File: src/rtl/stack_ctrl_pkg.sv
// rtl/stack_ctrl_pkg.sv - shared widths, op encodings and FSM states for the stack sequencer
package stack_ctrl_pkg;

   localparam int DW    = 16;
   localparam int DEPTH = 32;
   localparam int SPW   = $clog2(DEPTH) + 1;

   typedef enum logic [2:0] {
      OP_NOP  = 3'd0,
      OP_PUSH = 3'd1,
      OP_POP  = 3'd2,
      OP_CALL = 3'd3,
      OP_RET  = 3'd4,
      OP_CLR  = 3'd5
   } op_t;

   typedef enum logic [1:0] {
      IDLE,
      ISSUE,
      CAPTURE
   } state_t;

   // Codes 6 and 7 are reserved and behave exactly like NOP.
   function automatic logic is_nop(input logic [2:0] op);
      return (op == OP_NOP) || (op > OP_CLR);
   endfunction

endpackage

File: src/rtl/stack_ctrl_if.sv
// rtl/stack_ctrl_if.sv - request/response handshake between control unit and stack sequencer
interface stack_ctrl_if;
   import stack_ctrl_pkg::*;

   logic          req_valid;
   logic          req_ready;
   logic [2:0]    req_op;
   logic [DW-1:0] req_data;
   logic          rsp_valid;
   logic [DW-1:0] rsp_data;
   logic          rsp_err;
   logic          pc_load;

   modport master (
      output req_valid, req_op, req_data,
      input  req_ready, rsp_valid, rsp_data, rsp_err, pc_load
   );

   modport slave (
      input  req_valid, req_op, req_data,
      output req_ready, rsp_valid, rsp_data, rsp_err, pc_load
   );

endinterface

File: src/rtl/stack_ctrl.sv
// rtl/stack_ctrl.sv - sequences PUSH/POP/CALL/RET/CLR onto the 32x16 LIFO and tracks its depth
module stack_ctrl
   import stack_ctrl_pkg::*;
(
   input  logic           clk,
   input  logic           rst,
   stack_ctrl_if.slave    bus,
   output logic [DW-1:0]  stk_din,
   output logic           stk_en,
   output logic           stk_rw,
   output logic           stk_rst,
   input  logic [DW-1:0]  stk_dout,
   output logic [SPW-1:0] depth,
   output logic           full,
   output logic           empty,
   output logic           err_ovf,
   output logic           err_unf
);

   state_t        state;
   logic [2:0]    op_q;
   logic [DW-1:0] data_q;
   logic          is_wr;
   logic          is_rd;
   logic          is_clr;

   assign is_wr  = (op_q == OP_PUSH) || (op_q == OP_CALL);
   assign is_rd  = (op_q == OP_POP)  || (op_q == OP_RET);
   assign is_clr = (op_q == OP_CLR);

   assign full          = (depth == SPW'(DEPTH));
   assign empty         = (depth == '0);
   assign bus.req_ready = (state == IDLE);

   // Stack pins are decoded from registered state; rst drives the stack's own clear directly.
   always_comb begin
      stk_en  = 1'b0;
      stk_rw  = 1'b0;
      stk_rst = 1'b0;
      stk_din = '0;
      if (rst) begin
         stk_en  = 1'b1;
         stk_rst = 1'b1;
      end else if (state == ISSUE) begin
         if (is_wr && !full) begin
            stk_en  = 1'b1;
            stk_rw  = 1'b1;
            stk_din = (op_q == OP_CALL) ? data_q + 1'b1 : data_q;
         end else if (is_rd && !empty) begin
            stk_en = 1'b1;
         end else if (is_clr) begin
            stk_en  = 1'b1;
            stk_rst = 1'b1;
         end
      end
   end

   always_ff @(posedge clk) begin
      if (rst) begin
         state         <= IDLE;
         op_q          <= OP_NOP;
         data_q        <= '0;
         depth         <= '0;
         err_ovf       <= 1'b0;
         err_unf       <= 1'b0;
         bus.rsp_valid <= 1'b0;
         bus.rsp_err   <= 1'b0;
         bus.rsp_data  <= '0;
         bus.pc_load   <= 1'b0;
      end else begin
         bus.rsp_valid <= 1'b0;
         bus.rsp_err   <= 1'b0;
         bus.pc_load   <= 1'b0;
         case (state)
            IDLE: begin
               if (bus.req_valid) begin
                  op_q   <= bus.req_op;
                  data_q <= bus.req_data;
                  if (!is_nop(bus.req_op))
                     state <= ISSUE;
               end
            end
            ISSUE: begin
               state <= IDLE;
               if (is_wr) begin
                  if (full) err_ovf <= 1'b1;
                  else      depth   <= depth + 1'b1;
               end else if (is_rd) begin
                  if (empty) begin
                     err_unf       <= 1'b1;
                     bus.rsp_valid <= 1'b1;
                     bus.rsp_err   <= 1'b1;
                     bus.rsp_data  <= '0;
                  end else begin
                     depth <= depth - 1'b1;
                     state <= CAPTURE;
                  end
               end else if (is_clr) begin
                  depth   <= '0;
                  err_ovf <= 1'b0;
                  err_unf <= 1'b0;
               end
            end
            CAPTURE: begin
               bus.rsp_data  <= stk_dout;
               bus.rsp_valid <= 1'b1;
               bus.pc_load   <= (op_q == OP_RET);
               state         <= IDLE;
            end
            default: state <= IDLE;
         endcase
      end
   end

endmodule

File: src/flat_wrapper.sv
// flat-port wrapper written by rule: the top's interface ports become plain ports
module stack_ctrl_flat import stack_ctrl_pkg::*;
  (clk, rst, stk_din, stk_en, stk_rw, stk_rst, stk_dout, depth, full, empty, err_ovf, err_unf, bus_req_valid, bus_req_op, bus_req_data, bus_req_ready, bus_rsp_valid, bus_rsp_data, bus_rsp_err, bus_pc_load);
  stack_ctrl_if bus_i ();
  input  logic clk;
  input  logic rst;
  output logic [DW-1:0] stk_din;
  output logic stk_en;
  output logic stk_rw;
  output logic stk_rst;
  input  logic [DW-1:0] stk_dout;
  output logic [SPW-1:0] depth;
  output logic full;
  output logic empty;
  output logic err_ovf;
  output logic err_unf;
  input wire logic [$bits(bus_i.req_valid)-1:0] bus_req_valid;
  input wire logic [$bits(bus_i.req_op)-1:0] bus_req_op;
  input wire logic [$bits(bus_i.req_data)-1:0] bus_req_data;
  output wire logic [$bits(bus_i.req_ready)-1:0] bus_req_ready;
  output wire logic [$bits(bus_i.rsp_valid)-1:0] bus_rsp_valid;
  output wire logic [$bits(bus_i.rsp_data)-1:0] bus_rsp_data;
  output wire logic [$bits(bus_i.rsp_err)-1:0] bus_rsp_err;
  output wire logic [$bits(bus_i.pc_load)-1:0] bus_pc_load;
  assign bus_i.req_valid = bus_req_valid;
  assign bus_i.req_op = bus_req_op;
  assign bus_i.req_data = bus_req_data;
  assign bus_req_ready = bus_i.req_ready;
  assign bus_rsp_valid = bus_i.rsp_valid;
  assign bus_rsp_data = bus_i.rsp_data;
  assign bus_rsp_err = bus_i.rsp_err;
  assign bus_pc_load = bus_i.pc_load;
  stack_ctrl u_core (.clk(clk), .rst(rst), .bus(bus_i), .stk_din(stk_din), .stk_en(stk_en), .stk_rw(stk_rw), .stk_rst(stk_rst), .stk_dout(stk_dout), .depth(depth), .full(full), .empty(empty), .err_ovf(err_ovf), .err_unf(err_unf));
endmodule
File: config.mk
export PLATFORM = asap7
export DESIGN_NAME = stack_ctrl_flat
export DESIGN_NICKNAME = d
export VERILOG_FILES = /design/src/rtl/stack_ctrl_pkg.sv /design/src/rtl/stack_ctrl_if.sv /design/src/rtl/stack_ctrl.sv /design/src/flat_wrapper.sv
export SDC_FILE = /design/constraint.sdc
export NUM_CORES = 1
export LEC_CHECK = 0
export ABC_AREA = 1
export BUFFER_PORTS_ARGS = -buffer_cell BUFx2_ASAP7_75t_R
export CORE_MARGIN = 1
export CORE_UTILIZATION = 35
export CORNER = WC
export CTS_BUF_LIST = BUFx4_ASAP7_75t_R
export CTS_CLUSTER_SIZE = 8
export DETAILED_ROUTE_END_ITERATION = 12
export GPL_TIMING_DRIVEN = 0
export PLACE_DENSITY = 0.55
export SLEW_MARGIN = 40
export SYNTH_ARGS = -nofsm -noshare
export SYNTH_HDL_FRONTEND = slang
export SYNTH_SLANG_ARGS = --single-unit
File: constraint.sdc
# times in ps, capacitances in fF
create_clock -name clk -period 700 [get_ports clk]
set_input_delay 105 -clock clk [delete_from_list [all_inputs] [get_ports clk]]
set_output_delay 105 -clock clk [all_outputs]
set_load 1 [all_outputs]
==> impl_metrics.yaml, run 1 <==
power:
  power.switching_mw: 0.0372
  pwr-share-comb_pct: 19.7
  clkPwrFrac_pct: 26.1
  internal_power_mw: 0.0893
  swShare_pct: 29.2
  power-per-cell-area_mw_per_mm2: 2360
  power.share.sequential_pct: 54.2
  p_leak_nw: 708
  ir_worst_vdd_mv: 1.19
sta:
  worst_pin_slew_ps: 154
  setup_tns_ps: 0
  setup_viol: 0
  rsz0062_at_grt: "no"
  max_freq_mhz: 1570
  hold_slack_ps: 45.8
  maxSlewHeadroom_pct: 51.7
  finalClockSkew_ps: 5.19
  maxSlewViolCount: 0
  period_share_pct: 90.7
  final_hold_viol_count: 0
  setup_slack_ps: 65.0
  fin_crit_ps: 635
place:
  pre_cts_ws_ps: 158
  place.gp.congestion: 0.540
  dp_cells: 555
  hpwl_microns: 721
  io_buffers: 86
setup_path:
  critPathKind: "flop to primary output"
  rr_worst_depth: 7
  max_stage_delay_ps: 107
  crit_arrival_ps: 530
  r2r_slack_ps: 253
  regToRegEndpoint: "u_core.depth[0]"
  crit_fanout: 5
  endpoint_kind: "primary output"
  r2r-start: "u_core.op_q[2]"
  crit_required_ps: 595
  cp_cell_sequence: "NAND2x2 > NOR2x1 > NAND2x2 > NOR2x1 > NAND2x1 > INVx1 > AO21x1 > AOI21x1 > BUFx2"
  cp_top_family: "simple AND/OR/NAND/NOR gates"
  slowest_stage: "DFFHQNx1"
  crit_buf_inv: 2
  cp-start-kind: "flop"
detailed_routing:
  vias: 3203
  m4_length_microns: 78
  drtAntennaViolNets: 0
  wl_m2_microns: 385
  via_per_inst: 5.69
  drc: 0
  drtIter0Drc: 58
  finalWirelength_microns: 906
  wl_m3_microns: 397
  dr.pass1.iters: 3
  wl_per_cell_microns: 1.61
yosys:
  yosysSeqAreaShare_pct: 31.4
  syn_area_sq_um: 44.6
  ys_seq_elements: 48
  syn_inst: 387
  ys_types: 26
  ys_async_sr_fraction_pct: 0
  avgSynthCellArea_sq_um: 0.115
  synth_fp_nets: 425
  yosysWarnings: 1
  ys.flop_type: "DFFHQNx1"
clock_network:
  post-cts-setup-buffer-count: 0
  cts_buffers: 5
  clkTransAtPathRegs_ps: 45
  cts-root-buf: "BUFx4"
  cts-resized-gates: 0
  hold_buffers: 0
  cts_max_level: 2
  cts_tree: "built"
  cts.sinks: 48
  cts.path.max_buffers: 2
  clkLatencyLatePin_ps: 84
finish:
  area_delta_synth_final_pct: 21.1
  layout-drive-gt1-share_pct: 36.6
  layout.cells.non_filler: 563
  fin_util_pct: 43.4
  diodes: 0
  nNetsFinal: 518
  fill_cells: 733
grt:
  grtUsageTotal_pct: 6.48
  grt_max_degree: 16
  grt_pass1_vias: 3263
  grt_pass1_wl_microns: 1490
  grt-ovfl-total: 0
min_path:
  holdPathEnd: "u_core.bus.rsp_data[14]"
  min_path_cells: 3
  hold_path_class: "input port to flop"
  min_from: "stk_dout[14]"
floorplan:
  die-area_sq_um: 176
  die_w_microns: 13.3
  die_h_microns: 13.3
  core_area_sq_um: 124
  fp-row-count: 41
  ioPinCount: 87
  start_util_pct: 35.8
job:
  maxCapViolCount: 0
status:
  status: "complete, no violations"
cell usage in the layout (no fill, tap or decap), drive strengths merged:
cell type / n
AND2: 9
AND4: 1
INV: 78
AOI211: 4
AOI21: 17
NOR2: 28
DFFHQN: 48
NOR3: 2
NAND3: 12
OAI21: 23
OA211: 18
AO22: 2
XOR2: 5
AO21: 9
OR3: 1
OA21: 4
AND3: 17
NAND2: 81
BUF: 122
final cells by class:
type	instances	area (sq um)	share of cell area (%)
multi-input cells	233	24.7	45.8
flip-flops and latches	48	14.0	25.9
repair buffers	86	6.27	11.6
inverters	75	3.37	6.24
plain buffers	31	2.49	4.62
well taps	82	2.39	4.43
clock buffers	5	0.510	0.946
clock inverters	3	0.219	0.405
stage by stage:
| step | instance area, sq um | power [mW] |
|---|---|---|
| final | 53.9 | 0.127 |
| after CTS | 53.9 | 0.129 |
| after floorplan | 44.6 | 0.0905 |
| after global routing | 53.9 | 0.132 |
| after global placement | 53.2 | 0.0968 |
| after detailed placement | 53.2 | 0.0969 |
power by group through the flow:
stage               registers (mW)  clock network (mW)  logic, mW
finish                      0.0690              0.0332     0.0250
global route                0.0692              0.0358     0.0266
CTS                         0.0690              0.0343     0.0253
detailed placement          0.0717                   0     0.0251
global placement            0.0717                   0     0.0251
floorplan                   0.0715                   0     0.0190
state kept, by name (all words and copies together), names as in the netlist:
name and flops:
u_core.bus.rsp_data 16, u_core.data_q 16, u_core.depth 6, u_core.op_q 3, u_core.state 2, u_core.bus.pc_load 1, u_core.bus.rsp_err 1, u_core.bus.rsp_valid 1
u_core.err_ovf 1, u_core.err_unf 1
synthesized netlist by cell type, types with 4 or more instances:
cell / instances / share of area [%]
NAND3x1: 10 / 3.6
BUFx2: 27 / 4.4
INVx1: 70 / 6.9
AND3x1: 17 / 3.3
NOR2x1: 26 / 5.1
AND2x2: 9 / 1.8
NAND2x2: 6 / 2.0
OAI21x1: 23 / 6.0
OA21x2: 4 / 0.92
AOI211x1: 4 / 1.6
XOR2x2: 5 / 1.8
DFFHQNx1: 48 / 31
AOI21x1: 17 / 4.5
NAND2x1: 75 / 15
INVx2: 4 / 0.52
OA211x2: 18 / 4.7
AO21x1: 9 / 1.8
layer usage:
metal | up-vias | part of all wire [%] | track usage, %
M5 | 0 | 4.9 | 2.50
M1 | 1373 | - | -
M4 | 46 | 8.6 | 2.71
M7 | - | 0 | 0
M6 | 0 | 0 | 0
M2 | 1636 | 42 | 14.8
M3 | 148 | 44 | 12.0
worst reg2reg max path: cells and delay by family (launching register included):
family,cells,stage delay [ps]
flip-flops,1,107
AND/OR/NAND/NOR,4,177
AO/OA/AOI/OAI,3,161
how the worst max path moves through the flow:
stage | from | end | slack (ps) | cells past startpoint
CTS | u_core.op_q[2] | stk_din[15] | 56 | 9
detailed placement | u_core.op_q[2] | stk_din[15] | 158 | 9
floorplan | u_core.op_q[2] | stk_din[15] | 222 | 8
global placement | u_core.op_q[2] | stk_din[15] | 162 | 9
finish | u_core.op_q[2] | stk_din[15] | 65 | 9
global route | u_core.op_q[2] | stk_din[15] | 30 | 9
logic make-up (layout without fill, tap and decap cells):
family                 Yosys count  after routing  synth area share (%)
AND/OR/NAND/NOR                151            151                  33.6
buffers and inverters          106            200                  13.2
AO/OA/AOI/OAI                   77             77                  20.0
flip-flops                      48             48                  31.4
XOR/XNOR                         5              5                  1.80
Note: power is estimated with default switching activity, not from simulation.
==> inputs of run 2 (changes only) <==
- CORE_UTILIZATION: 35 -> 50
- PLACE_DENSITY: 0.55 -> 0.73
==> impl_metrics.yaml, run 2 (synthesized netlist as in run 1, its figures left out) <==
floorplan:
  die_h_microns: 11.4
  core_area_sq_um: 86.3
  fp-row-count: 34
  ioPinCount: 87
  die-area_sq_um: 131
  start_util_pct: 51.7
  die_w_microns: 11.4
clock_network:
  post-cts-setup-buffer-count: 0
  cts-root-buf: "BUFx4"
  cts.sinks: 48
  cts_tree: "built"
  hold_buffers: 0
  cts_max_level: 2
  clkTransAtPathRegs_ps: 41
  clkLatencyLatePin_ps: 82
  cts-resized-gates: 0
  cts_buffers: 5
  cts.path.max_buffers: 2
sta:
  maxSlewHeadroom_pct: 50.3
  setup_tns_ps: 0
  final_hold_viol_count: 0
  max_freq_mhz: 1580
  rsz0062_at_grt: "no"
  finalClockSkew_ps: 5.12
  setup_viol: 0
  worst_pin_slew_ps: 159
  maxSlewViolCount: 0
  period_share_pct: 90.6
  fin_crit_ps: 634
setup_path:
  endpoint_kind: "primary output"
  crit_fanout: 5
  crit_arrival_ps: 529
  r2r_slack_ps: 254
  regToRegEndpoint: "u_core.depth[4]"
  crit_buf_inv: 2
  r2r-start: "u_core.depth[2]"
  cp_cell_sequence: "NAND2x2 > NOR2x1 > NAND2x2 > NOR2x1 > NAND2x1 > INVx1 > AO21x1 > AOI21x1 > BUFx2"
  max_stage_delay_ps: 107
  slowest_stage: "DFFHQNx1"
  crit_required_ps: 595
  rr_worst_depth: 7
  critPathKind: "flop to primary output"
  cp-start-kind: "flop"
  cp_top_family: "simple AND/OR/NAND/NOR gates"
finish:
  diodes: 0
  mostFrequentLayoutCells: "113 x BUFx2, 75 x NAND2x1, 70 x INVx1"
  nNetsFinal: 518
  final_common_cell: "BUFx2"
  layout-drive-gt1-share_pct: 36.5
  fill_cells: 521
  largest_registers: "u_core.bus.rsp_data (16), u_core.data_q (16), u_core.depth (6)"
  area_delta_synth_final_pct: 20.0
  post-route-cell-area_sq_um: 53.5
power:
  power.share.sequential_pct: 55.1
  finalPower_mw: 0.125
  p_leak_nw: 707
  swShare_pct: 28.4
  power-per-cell-area_mw_per_mm2: 2340
  ir_worst_vdd_mv: 0.994
  pwr-share-comb_pct: 19.8
  power.switching_mw: 0.0356
  clkPwrFrac_pct: 25.1
  internal_power_mw: 0.0890
grt:
  grt_pass1_vias: 3188
  grt_pass1_wl_microns: 1380
  grt-ovfl-total: 0
  grt_max_degree: 15
  grtUsageTotal_pct: 7.92
place:
  place_area_sq_um: 52.8
  hpwl_microns: 672
  io_buffers: 86
  place.gp.congestion: 0.560
min_path:
  hold_path_class: "input port to flop"
  holdPathEnd: "u_core.bus.rsp_data[14]"
  min_path_cells: 3
  min_from: "stk_dout[14]"
detailed_routing:
  drc: 0
  wl_m2_microns: 319
  wl_per_cell_microns: 1.52
  drtAntennaViolNets: 0
  finalWirelength_microns: 831
  wl_m3_microns: 366
  m4_length_microns: 106
  drtIter0Drc: 40
  dr.pass1.iters: 3
  via_per_inst: 5.85
  vias: 3204
status:
  status: "complete, no violations"
job:
  maxCapViolCount: 0
-- run 2: power groups by stage --
stage	sequential, mW	combinational, mW	clock (mW)
after floorplan	0.0715	0.0190	0
after global placement	0.0717	0.0247	0
after detailed placement	0.0718	0.0249	0
after CTS	0.0691	0.0250	0.0320
after global routing	0.0692	0.0262	0.0338
final	0.0691	0.0248	0.0314
-- run 2: how the worst max path moves through the flow --
stage | cells past startpoint | to | slack [ps] | start
after floorplan | 8 | stk_din[15] | 222 | u_core.op_q[2]
after global placement | 9 | stk_din[15] | 165 | u_core.op_q[2]
after detailed placement | 9 | stk_din[15] | 162 | u_core.op_q[2]
after CTS | 9 | stk_din[15] | 62 | u_core.op_q[2]
after global routing | 9 | stk_din[15] | 41 | u_core.op_q[2]
final | 9 | stk_din[15] | 66 | u_core.op_q[2]
-- run 2: per-stage QoR --
stage          instances  setup WS (ps)  utilization (%)  hold WS, ps
2_1_floorplan        387            222                -         76.2
3_3_place_gp         541            165             61.2         78.5
3_5_place_dp         541            162             61.2         79.8
4_1_cts              548           62.4             62.0         47.5
5_1_grt              548           40.9             62.0         45.5
6_report             548           66.1             62.0         49.7
-- run 2: cell type report --
cell class | count | area [sq um] | share of cell area, %
buffer | 31 | 2.49 | 4.66
clock buffer | 5 | 0.510 | 0.954
tap | 68 | 1.98 | 3.71
timing repair buffer | 86 | 6.27 | 11.7
clock inverter | 2 | 0.146 | 0.273
inverter | 75 | 3.37 | 6.30
sequential | 48 | 14.0 | 26.2
multi-input combinational | 233 | 24.7 | 46.2
-- run 2: metal layers --
metal | part of all wire [%] | GRT usage [%] | vias up
M1 | - | - | 1372
M2 | 38 | 16.6 | 1628
M3 | 44 | 14.9 | 161
M4 | 13 | 4.63 | 43
M5 | 4.7 | 2.83 | 0
M6 | 0 | 0 | 0
M7 | 0 | 0 | -
-- run 2: worst reg2reg max path: stages (launching register included) --
cell and delay [ps]:
DFFHQNx1 117, NAND3x2 59, NOR2x2 39, NAND3x2 33, AOI21x1 62, NAND2x2 68
NAND2x1 26, AOI21x1 20
==> inputs of run 3 (changes only) <==
- ABC_AREA: 1 -> default
- PLACE_DENSITY: 0.73 -> 0.75
==> impl_metrics.yaml, run 3 <==
finish:
  mostFrequentLayoutCells: "120 x BUFx2, 48 x DFFHQNx1, 37 x INVx1"
  post-route-cell-area_sq_um: 47.0
  layout-drive-gt1-share_pct: 49.1
  diodes: 0
  nNetsFinal: 436
  final_common_cell: "BUFx2"
  area_delta_synth_final_pct: 23.3
  largest_registers: "u_core.bus.rsp_data (16), u_core.data_q (16), u_core.depth (6)"
yosys:
  yosys.area.top_type_share_pct: 36.7
  yosysWarnings: 1
  yosys-top-cells-count: "48 x DFFHQNx1, 37 x INVx1, 34 x BUFx2"
  synth_top_area_cell: "DFFHQNx1"
  syn_inst: 305
  synth.most_common_cell: "DFFHQNx1"
  syn_area_sq_um: 38.2
  synth_area_leaders: "DFFHQNx1 37%, NAND2x1 7.1%, OA211x2 7.0%"
  avgSynthCellArea_sq_um: 0.125
  ys_async_sr_fraction_pct: 0
  synth_fp_nets: 343
  ys_types: 36
  yosysSeqAreaShare_pct: 36.7
  ys_seq_elements: 48
  ys.flop_type: "DFFHQNx1"
sta:
  fin_crit_ps: 671
  maxSlewViolCount: 0
  final_hold_viol_count: 0
  finalClockSkew_ps: 4.74
  maxSlewHeadroom_pct: 66.4
  hold_slack_ps: 50.7
  setup_viol: 0
  period_share_pct: 95.9
  max_freq_mhz: 1490
  rsz0062_at_grt: "no"
  setup_tns_ps: 0
  worst_pin_slew_ps: 108
detailed_routing:
  wl_per_cell_microns: 1.70
  finalWirelength_microns: 786
  drtIter0Drc: 116
  via_per_inst: 6.57
  dr.pass1.iters: 2
  vias: 3040
  drtAntennaViolNets: 0
  drc: 0
setup_path:
  regToRegEndpoint: "u_core.bus.rsp_data[15]"
  crit_required_ps: 595
  r2r_slack_ps: 250
  rr_worst_depth: 7
  critPathKind: "flop to primary output"
  crit_arrival_ps: 566
  endpoint_kind: "primary output"
  critPathLaunch: "u_core.op_q[1]"
  cp-start-kind: "flop"
  r2r-start: "u_core.op_q[2]"
  crit_fanout: 10
clock_network:
  cts_tree: "built"
  cts.path.max_buffers: 2
  cts_max_level: 2
  cts.sinks: 48
  cts_buffers: 5
  clkLatencyLatePin_ps: 82
  post-cts-setup-buffer-count: 0
  cts-root-buf: "BUFx4"
  clkTransAtPathRegs_ps: 40
  hold_buffers: 0
  cts-resized-gates: 0
place:
  place_area_sq_um: 46.3
  io_buffers: 86
  place.gp.congestion: 0.528
  hpwl_microns: 616
min_path:
  min_from: "stk_dout[3]"
  hold_path_class: "input port to flop"
  min_path_cells: 2
  holdPathEnd: "u_core.bus.rsp_data[3]"
floorplan:
  die_w_microns: 10.7
  ioPinCount: 87
  core_area_sq_um: 75.1
  fp-row-count: 32
  die_h_microns: 10.7
  die-area_sq_um: 115
  start_util_pct: 50.8
power:
  power-per-cell-area_mw_per_mm2: 2710
  ir_worst_vdd_mv: 1.09
  p_leak_nw: 624
grt:
  grt_pass1_wl_microns: 1270
  grt-ovfl-total: 0
  grtUsageTotal_pct: 8.57
  grt_pass1_vias: 2845
  grt_max_degree: 15
status:
  status: "complete, no violations"
job:
  maxCapViolCount: 0
[run 3: worst max path at each step]
stage,end,slack (ps),cells after the start
2_1_floorplan,stk_din[15],160,7
3_3_place_gp,stk_din[15],126,8
3_5_place_dp,stk_din[15],125,8
4_1_cts,stk_din[15],28,8
5_1_grt,stk_din[15],14,8
6_report,stk_din[15],29,8
[run 3: metrics by stage]
| step | util (%) | power, mW | worst slack (ps) | cells |
|---|---|---|---|---|
| after floorplan | - | 0.0913 | 160 | 305 |
| after global placement | 61.6 | 0.0975 | 126 | 455 |
| after detailed placement | 61.6 | 0.0978 | 125 | 455 |
| after CTS | 62.6 | 0.128 | 28.3 | 463 |
| after global routing | 62.6 | 0.131 | 14.1 | 463 |
| final | 62.6 | 0.128 | 28.9 | 463 |
[run 3: cell families (layout without fill, tap and decap cells)]
kind of cell	Yosys count	count (layout)	share of synthesized area [%]
simple gates	97	97	24.3
compound gates	77	77	24.1
xor+xnor	6	6	2.52
buf+inv	77	171	12.4
flops	48	48	36.7
[run 3: per-layer routing]
metal / global-route usage [%] / wire, microns / up-vias
M7: 0 / 0 / -
M3: 15.1 / 326 / 226
M1: - / - / 1236
M6: 0 / 0 / 0
M5: 3.02 / 38 / 0
M2: 20.3 / 304 / 1537
M4: 3.95 / 115 / 41
[run 3: layout make-up]
class                      instances  area [sq um]
clock inverter                     2         0.131
tap                               64          1.87
inverter                          37          1.62
multi-input combinational        180          19.4
timing repair buffer              86          6.27
buffer                            40          3.12
sequential                        48          14.0
clock buffer                       6         0.612
fill                             450          28.1
[run 3: report_power, final]
part           internal [mW]  switching, mW  leakage, nW  total [mW]
Clock                 0.0129         0.0195         11.7      0.0324
Sequential            0.0666        0.00257          127      0.0693
Combinational         0.0137         0.0118          485      0.0260
[run 3: critical path: stages, from the launching register on]
cell	delay (ps)
DFFHQNx1	86
BUFx6f	40
OR4x1	51
OR5x1	78
BUFx6f	36
OR5x1	81
XOR2x2	57
AND2x4	26
BUFx2	26
